`src/rtl/eq_pkg.sv`:
```
// eq_pkg: shared widths, FSM/band enums and 16-bit saturation helper
package eq_pkg;
  localparam int AUD_W = 16;
  localparam int POT_W = 12;
  localparam int ACC_W = 19;
  localparam int PRD_W = 29;
  typedef enum logic [1:0] {IDLE, BAND, VOL, DONE} state_e;
  typedef enum logic [2:0] {LP, B1, B2, B3, HP} band_e;
  function automatic logic signed [AUD_W-1:0] sat16(input logic signed [PRD_W-1:0] x);
    return x > PRD_W'(32767) ? AUD_W'(32767) : x < -PRD_W'(32768) ? AUD_W'(-32768) : x[AUD_W-1:0];
  endfunction
endpackage

```
`src/rtl/eq_shared_mult.sv`:
```
// eq_shared_mult: registered signed 16x13 multiply with band/volume shift select (EQ_SCALE_SAT_EN clamps the term)
module eq_shared_mult
  import eq_pkg::*;
#(
  parameter int BAND_SHIFT = 11,
  parameter int VOL_SHIFT = 12
) (
  input  logic                    clk,
  input  logic                    rst_n,
  input  logic signed [AUD_W-1:0] a,
  input  logic [POT_W-1:0]        g,
  input  logic                    vol,
  output logic signed [AUD_W-1:0] term
);
  logic signed [PRD_W-1:0] prod;
  logic vol_q;
  always_ff @(posedge clk or negedge rst_n)
    if (!rst_n) begin
      prod <= '0;
      vol_q <= 1'b0;
    end else begin
      prod <= PRD_W'(a) * PRD_W'($signed({1'b0, g}));
      vol_q <= vol;
    end
`ifdef EQ_SCALE_SAT_EN
  assign term = sat16(vol_q ? prod >>> VOL_SHIFT : prod >>> BAND_SHIFT);
`else
  assign term = AUD_W'(vol_q ? prod >>> VOL_SHIFT : prod >>> BAND_SHIFT);
`endif
endmodule

```
`src/rtl/eq_scale_sched.sv`:
```
// eq_scale_sched: time-multiplexed EQ band/volume scaler on one shared multiplier (EQ_SCALE_SAT_EN enables saturation)
module eq_scale_sched
  import eq_pkg::*;
#(
  parameter int BAND_SHIFT = 11,
  parameter int VOL_SHIFT = 12
) (
  input  logic                    clk,
  input  logic                    rst_n,
  input  logic                    start,
  input  logic signed [AUD_W-1:0] lp_lft,
  input  logic signed [AUD_W-1:0] b1_lft,
  input  logic signed [AUD_W-1:0] b2_lft,
  input  logic signed [AUD_W-1:0] b3_lft,
  input  logic signed [AUD_W-1:0] hp_lft,
  input  logic signed [AUD_W-1:0] lp_rht,
  input  logic signed [AUD_W-1:0] b1_rht,
  input  logic signed [AUD_W-1:0] b2_rht,
  input  logic signed [AUD_W-1:0] b3_rht,
  input  logic signed [AUD_W-1:0] hp_rht,
  input  logic [POT_W-1:0]        POT_LP,
  input  logic [POT_W-1:0]        POT_B1,
  input  logic [POT_W-1:0]        POT_B2,
  input  logic [POT_W-1:0]        POT_B3,
  input  logic [POT_W-1:0]        POT_HP,
  input  logic [POT_W-1:0]        VOLUME,
  output logic signed [AUD_W-1:0] aud_out_lft,
  output logic signed [AUD_W-1:0] aud_out_rht,
  output logic                    vld_out,
  output logic                    busy,
  output logic                    ovr
);
  state_e state, nxt;
  band_e band;
  logic [3:0] step;
  logic signed [AUD_W-1:0] smp [10];
  logic [POT_W-1:0] pot [5];
  logic [POT_W-1:0] vol_g, op_g;
  logic signed [ACC_W-1:0] acc_l, acc_r, acc_v;
  logic signed [AUD_W-1:0] op_a, vin, term;
  logic tv, tch, tvol;
  always_ff @(posedge clk)
    if (state == IDLE && start) begin
      smp <= '{lp_lft, b1_lft, b2_lft, b3_lft, hp_lft, lp_rht, b1_rht, b2_rht, b3_rht, hp_rht};
      pot <= '{POT_LP, POT_B1, POT_B2, POT_B3, POT_HP};
      vol_g <= VOLUME;
    end
  always_comb begin
    band = band_e'(step < 4'd5 ? step[2:0] : 3'(step - 4'd5));
    acc_v = step[0] ? acc_r : acc_l;
`ifdef EQ_SCALE_SAT_EN
    vin = sat16(PRD_W'(acc_v));
`else
    vin = AUD_W'(acc_v);
`endif
    op_a = state == VOL ? vin : smp[step];
    op_g = state == VOL ? vol_g : pot[band];
    nxt = state == IDLE ? (start ? BAND : IDLE) :
          state == BAND ? (step == 4'd9 ? VOL : BAND) :
          state == VOL  ? (step[0] ? DONE : VOL) : (vld_out ? IDLE : DONE);
    busy = state != IDLE && !vld_out;
  end
  eq_shared_mult #(.BAND_SHIFT(BAND_SHIFT), .VOL_SHIFT(VOL_SHIFT)) u_mult (
    .clk  (clk),
    .rst_n(rst_n),
    .a    (op_a),
    .g    (op_g),
    .vol  (state == VOL),
    .term (term)
  );
  // tv/tch/tvol tag the product in flight so its term lands one cycle after the multiply
  always_ff @(posedge clk or negedge rst_n)
    if (!rst_n) begin
      state <= IDLE;
      step <= '0;
      tv <= 1'b0;
      tch <= 1'b0;
      tvol <= 1'b0;
      acc_l <= '0;
      acc_r <= '0;
      aud_out_lft <= '0;
      aud_out_rht <= '0;
      vld_out <= 1'b0;
      ovr <= 1'b0;
    end else begin
      state <= nxt;
      step <= (state == IDLE || step == 4'd9 || (state == VOL && step[0])) ? '0 : step + 4'd1;
      tv <= state == BAND || state == VOL;
      tch <= state == VOL ? step[0] : step > 4'd4;
      tvol <= state == VOL;
      vld_out <= tv && tvol && tch;
      if (start && state != IDLE) ovr <= 1'b1;
      if (tv && !tvol && !tch) acc_l <= acc_l + ACC_W'(term);
      if (tv && !tvol && tch) acc_r <= acc_r + ACC_W'(term);
      if (tv && tvol && !tch) acc_l <= ACC_W'(term);
      if (tv && tvol && tch) begin
        aud_out_lft <= AUD_W'(acc_l);
        aud_out_rht <= term;
      end
      if (state == IDLE && start) begin
        acc_l <= '0;
        acc_r <= '0;
      end
    end
endmodule

```
`config.mk`:
```
export PLATFORM = asap7
export DESIGN_NAME = eq_scale_sched
export DESIGN_NICKNAME = d
export VERILOG_FILES = /design/src/rtl/eq_pkg.sv /design/src/rtl/eq_shared_mult.sv /design/src/rtl/eq_scale_sched.sv
export SDC_FILE = /design/constraint.sdc
export NUM_CORES = 1
export LEC_CHECK = 0
export ABC_AREA = 1
export BUFFER_PORTS_ARGS = -buffer_cell BUFx2_ASAP7_75t_R
export CAP_MARGIN = 20
export CORE_MARGIN = 0.75
export CORE_UTILIZATION = 50
export CORNER = BC
export DETAILED_ROUTE_END_ITERATION = 7
export PLACE_DENSITY_LB_ADDON = 0.3
export SYNTH_ARGS = -nofsm -noshare
export SYNTH_HDL_FRONTEND = slang
export SYNTH_SLANG_ARGS = --single-unit
```
`constraint.sdc`:
```
# times in ps, capacitances in fF
create_clock -name clk -period 731 [get_ports clk]
set_clock_uncertainty 5 [all_clocks]
set_input_delay 36.55 -clock clk [delete_from_list [all_inputs] [get_ports clk]]
set_output_delay 36.55 -clock clk [all_outputs]
set_load 5 [all_outputs]
```
==> results of run 1 <==
==> worst max-delay path by stage <==
| stage | start | end | slack, ps | depth (start not counted) |
|---|---|---|---|---|
| after floorplan | step[0]$_DFF_PN0_ | u_mult.prod[16]$_DFF_PN0_ | 2 | 28 |
| after global placement | step[0]$_DFF_PN0_ | u_mult.prod[24]$_DFF_PN0_ | -1 | 27 |
| final | step[0]$_DFF_PN0_ | u_mult.prod[16]$_DFF_PN0_ | 13 | 25 |
| after detailed placement | step[2]$_DFF_PN0_ | u_mult.prod[27]$_DFF_PN0_ | -13 | 24 |
| after global routing | step[0]$_DFF_PN0_ | u_mult.prod[24]$_DFF_PN0_ | -0.2 | 28 |
| after CTS | step[0]$_DFF_PN0_ | u_mult.prod[24]$_DFF_PN0_ | 3 | 28 |
==> synthesized netlist by cell type (3+ instances only) <==
cell type,n
INVx1,512
NOR2x1,444
AO21x1,395
DFFHQNx1,232
FAx1,162
AND2x2,143
NAND2x1,137
BUFx2,126
AOI21x1,92
DFFASRHQNx1,92
OAI21x1,90
XOR2x2,90
OA21x2,50
AND3x1,40
AO32x1,28
AO221x1,22
OA211x2,21
AOI22x1,19
XNOR2x2,18
INVx2,15
AO22x1,13
OR4x1,13
NAND3x1,9
OAI22x1,9
NAND2x2,7
BUFx3,6
MAJx2,6
BUFx6f,5
OR2x2,5
AOI221x1,4
NOR2x2,4
NOR3x1,4
XOR2x1,4
AOI211x1,3
==> routing by layer <==
metal  vias to the layer above  track usage [%]  wire length, µm
M5                           2             2.50              254
M6                           0                0                0
M4                         266             3.09             1080
M7                           -                0                0
M2                       15200             31.5             2920
M1                       10500                -                -
M3                        2110             30.9             4630
==> cell type report <==
cell class	instances	area (µm²)
Fill cell	3106	249
Clock inverter	7	1.11
Sequential cell	324	103
Tap cell	241	7.03
Multi-Input combinational cell	1837	202
Timing Repair Buffer	1053	78.7
Clock buffer	24	5.86
Inverter	528	23.4
Tie cell	92	4.02
==> worst max-delay path, delay by kind of cell, from the launching register on <==
family	cells	cell delay, ps
simple gates	4	75
buf+inv	8	156
flops	1	47
fa+ha+maj	5	196
xor+xnor	2	67
compound gates	6	129
==> what timing repair did <==
item | 4_1_cts | 5_1_grt
setup buffers | 9 | 16
gates resized for setup | 4 | 6
setup endpoints to repair | 10 | 13
hold endpoints to repair | 278 | 40
gates cloned | 0 | 1
pin swaps | 10 | 6
hold buffers | 681 | 17
==> metrics by stage <==
stage / hold slack, ps / utilization, % / cell area, µm² / TNS, ps / cells
2_1_floorplan: 14.6 / - / 342 / 0 / 2917
3_3_place_gp: 34.2 / 54.1 / 364 / -2.32 / 3350
3_5_place_dp: 34.0 / 54.1 / 364 / -55.4 / 3350
4_1_cts: -25.0 / 62.6 / 421 / 0 / 4071
5_1_grt: 0.456 / 63.1 / 425 / -0.247 / 4106
6_report: 0.0608 / 63.1 / 425 / 0 / 4106
==> state kept, by name, summed over array words and instances (netlist names) <==
register      count
vld_out           1
tch               1
step              4
u_mult.prod      17
acc_l            16
aud_out_lft      16
tv                1
pot              60
u_mult.vol_q      1
aud_out_rht      16
smp             160
state             2
acc_r            16
ovr               1
vol_g            12
==> logic make-up after synthesis <==
kind of cell	Yosys count	synth area share, %
buffers and inverters	665	10.0
and+or+nand+nor	807	21.4
AOI/OAI and AO/OA	748	22.8
other	1	0.0129
adders and majority gates	168	10.0
DFF	324	30.3
xor gates and xnor gates	113	5.38
==> out/results.ini, run 1 <==
[critical_path]
cp_common_cell = FAx1
reg2reg_slack_ps = 13
startpoint_type = flop
r2r-start = step[0]$_DFF_PN0_
arrival_ps = 766
slowest_stage = FAx1
rr_worst_depth = 25
cp.required_ps = 780
cp_slowest_stage_delay_ps = 59
end_kind = flop
reg2reg_to = u_mult.prod[16]$_DFF_PN0_
path_class = flop to flop
crit_fanout = 25

[floorplanning]
io_pins = 270
die_x_um = 27.5
row_count = 96
die-area_um2 = 756
core_um2 = 673
start_util_pct = 50.2
die_h_um = 27.5

[timing]
setup_slack_ps = 13.4
hold_viol_final = 0
worst_pin_slew_ps = 264
max_freq_mhz = 1390
setup_viol_count_final = 0
finalCritPeriodShare_pct = 98.2
max_slew_margin_pct = 17.5
slew_violations = 0
fin_crit_ps = 718

[layout]
mostFrequentLayoutCell = BUFx2
antenna_cells = 0
syn2layout_area_growth_pct = 25.6
drive_gt1_share_pct = 37.7
final_cell_mix = BUFx2 (971), INVx1 (509), NOR2x1 (444)
final_net_count = 4251

[placement]
gp_congestion = 0.613
pre_cts_ws_ps = -12.6
io_buffers = 269
dp_hpwl_mm = 6.34

[yosys]
yosysWarnings = 1
async_reset_ff_share_pct = 28.4
ys_seq_area_share_pct = 30.3
yosys.area.top_type_share_pct = 20.0
netlist.top_cell.by_area = DFFHQNx1
synth_area_um2 = 338
synth_ff_type = DFFHQNx1
syn-mean-instance-area_um2 = 0.120
ys_top_cells_by_area = DFFHQNx1 (20%), NOR2x1 (11%), DFFASRHQNx1 (10%), AO21x1 (10%), FAx1 (9.8%)
synth.distinct_cells = 39
syn_inst = 2826
ys_ff_latch = 324

[status]
status = finished, final reports clean

[routing]
dr_total_vias = 28000
initialDrtViolationCount = 708
drcViolationCount = 0
wl_mm = 8.88
dr.pass1.iters = 4
wl_per_cell_um = 2.16
ant_nets = 0
avgViaCountPerCell = 6.83

[cts]
cts.sinks = 324
clock_latency_ps = 73
htreeDepth = 1
cts_tree = built
clockRootBuffer = BUFx8
cts_inserted_buffers = 18
clockBufferDepth = 3
clk_pin_slew_worst_paths_ps = 15

[global_route]
grt_pass1_wl_mm = 13.9
gr-total-overflow = 0
grt_use_total_pct = 14.1
grt_max_degree = 146
grt_pass1_vias = 27300

[flow_run]
maxCapViolCount = 0

[hold_path]
hp-class = primary input to asynchronous set/reset pin

Power of run 1 is not shown: default switching activity piles up to over one toggle a cycle in this logic, so the estimate is an artifact.
==> inputs of run 2 (changes only) <==
Settings changed: BUFFER_PORTS_ARGS -buffer_cell BUFx2_ASAP7_75t_R to -buffer_cell BUFx4_ASAP7_75t_R, SLEW_MARGIN from default to 0.
==> out/results.ini, run 2 (synthesis gave the netlist of run 1 again) <==
[timing]
max_slew_margin_pct = 20.6  ; +3.1 points
hold_viol_final = 1  ; +1
max_freq_mhz = 1400  ; +0.81%
fin_tns_setup_ps = 0  ; unchanged
grt_setup_unrepaired = yes
setup_viol_count_final = 0  ; unchanged
finalCritPeriodShare_pct = 97.4  ; -0.79 points
worst_pin_slew_ps = 254  ; -9.92 ps
holdWs_ps = -0.881  ; -0.942 ps
slew_violations = 0  ; unchanged
fin_crit_ps = 712  ; -5.78 ps

[layout]
syn2layout_area_growth_pct = 27.9
drive_gt1_share_pct = 37.4  ; -0.29 points
nFillCells = 3106  ; unchanged
final_cell_mix = BUFx2 (675), INVx1 (506), NOR2x1 (444)
fin_cells = 4085  ; -0.51%
reg_top3 = smp x160, pot x60, u_mult.prod x17
final_net_count = 4229  ; -0.52%
top_register = smp
mostFrequentLayoutCell = BUFx2
antenna_cells = 0  ; unchanged
largest_register_ffs = 160  ; unchanged
fin_area_um2 = 432  ; +1.8%

[floorplanning]
row_count = 96  ; unchanged
die-area_um2 = 756  ; unchanged
die_x_um = 27.5  ; unchanged
start_util_pct = 50.2  ; unchanged
core_um2 = 673  ; unchanged
die_h_um = 27.5  ; unchanged
io_pins = 270  ; unchanged

[placement]
gp_congestion = 0.585  ; -4.5%
dp_hpwl_mm = 6.25  ; -1.4%
io_buffers = 269  ; unchanged
dp.cells = 3349  ; -0.030%
dpl-instance-area_um2 = 372  ; +2.1%

[cts]
clockBufferDepth = 3  ; unchanged
clock_latency_ps = 75  ; +2 ps
clk_pin_slew_worst_paths_ps = 16  ; about the same
cts_inserted_buffers = 18  ; unchanged
htreeDepth = 1  ; unchanged
cts_tree = built
clockRootBuffer = BUFx8
cts.sinks = 324  ; unchanged

[critical_path]
path_class = flop to flop
startpoint_type = flop
arrival_ps = 760  ; -6 ps
critical-path-top-delay-family = adder cells
cp_common_cell = INVx1
cp.required_ps = 779  ; about the same
r2r-start = step[3]$_DFF_PN0_
crit_fanout = 16  ; -36%
crit_buf_inv = 9  ; +1
end_kind = flop
cp-startpoint = step[3]$_DFF_PN0_
slowest_stage = FAx1
cp_slowest_stage_delay_ps = 58  ; about the same

[routing]
wl_per_cell_um = 2.18  ; +0.72%
dr_total_vias = 28100  ; +0.36%
avgViaCountPerCell = 6.89  ; +0.88%
dr.pass1.iters = 4  ; unchanged
wl_mm = 8.90  ; +0.20%
ant_nets = 0  ; unchanged
initialDrtViolationCount = 776  ; +9.6%
drcViolationCount = 0  ; unchanged

[status]
status = finished with violations
violations = hold timing

[flow_run]
maxCapViolCount = 0  ; unchanged

[global_route]
gr-total-overflow = 0  ; unchanged
grt_pass1_vias = 26900  ; -1.3%
grt_pass1_wl_mm = 13.9  ; +0.12%
grt_max_degree = 124  ; -15%
grt_use_total_pct = 14.1  ; +0.014 points

[hold_path]
hp-class = primary input to asynchronous set/reset pin

[run 2: cell count changes in the layout (fill, tap and decap cells not counted), moves of 2 or more]
| cell | before | now |
|---|---|---|
| AO221x2 | 4 | 2 |
| BUFx4f | 2 | 5 |
| NAND2x1 | 137 | 135 |
| BUFx3 | 78 | 76 |
| INVx3 | 4 | 2 |
| BUFx4 | 0 | 269 |
| AO221x1 | 18 | 20 |
| INVx1 | 509 | 506 |
| BUFx12 | 0 | 3 |
| BUFx2 | 971 | 675 |
| INVx2 | 18 | 21 |
| BUFx6f | 7 | 11 |
[run 2: repair_timing]
item / CTS / global route
hold buffers: 672 / 2
setup buffers: 3 / 27
gates resized for setup: 0 / 15
cloned: 0 / 0
hold endpoints to repair: 243 / 7
pin swaps: 1 / 30
setup endpoints to repair: 9 / 13
[run 2: cell type report]
class	count	area [µm²]	area share (%)
Multi-Input combinational cell	1836	202	46.7
Sequential cell	324	103	23.7
Timing Repair Buffer	1032	85.1	19.7
Inverter	528	23.4	5.42
Clock buffer	28	7.19	1.66
Tap cell	241	7.03	1.63
Tie cell	92	4.02	0.931
Clock inverter	4	1.02	0.236
[run 2: metal layers]
| metal | GRT usage [%] | wire length, µm | vias up |
|---|---|---|---|
| M1 | - | - | 10400 |
| M2 | 32.1 | 2930 | 15300 |
| M3 | 30.6 | 4620 | 2195 |
| M4 | 3.10 | 1110 | 230 |
| M5 | 2.38 | 244 | 2 |
| M6 | 0 | 1 | 0 |
| M7 | 0 | 0 | - |
[run 2: through the flow]
step / util, % / setup WS [ps]
floorplan: - / 2.22
CTS: 63.8 / 5.57
finish: 64.2 / 19.2
detailed placement: 55.2 / 4.78
global placement: 55.2 / 6.29
global route: 64.2 / -3.66
[run 2: worst paths after layout]
check                                              to  slack, ps  cells past startpoint
setup reg to reg            u_mult.prod[24]$_DFF_PN0_         19                     29
hold / removal              u_mult.prod[16]$_DFF_PN0_       -0.9                      3
min in group clk                    smp[64]$_DFFE_PP_          3                      4
hold reg to reg                  acc_r[3]$_DFFE_PN0P_         35                      1
setup / recovery            u_mult.prod[24]$_DFF_PN0_         19                     29
max in group asynchronous  aud_out_rht[1]$_DFFE_PN0P_        651                      3
[run 2: tightest hold or removal path: stages]
cell	delay, ps
BUFx2	10
BUFx2	11
BUFx4	34
Power of run 2 is left out for the same reason.
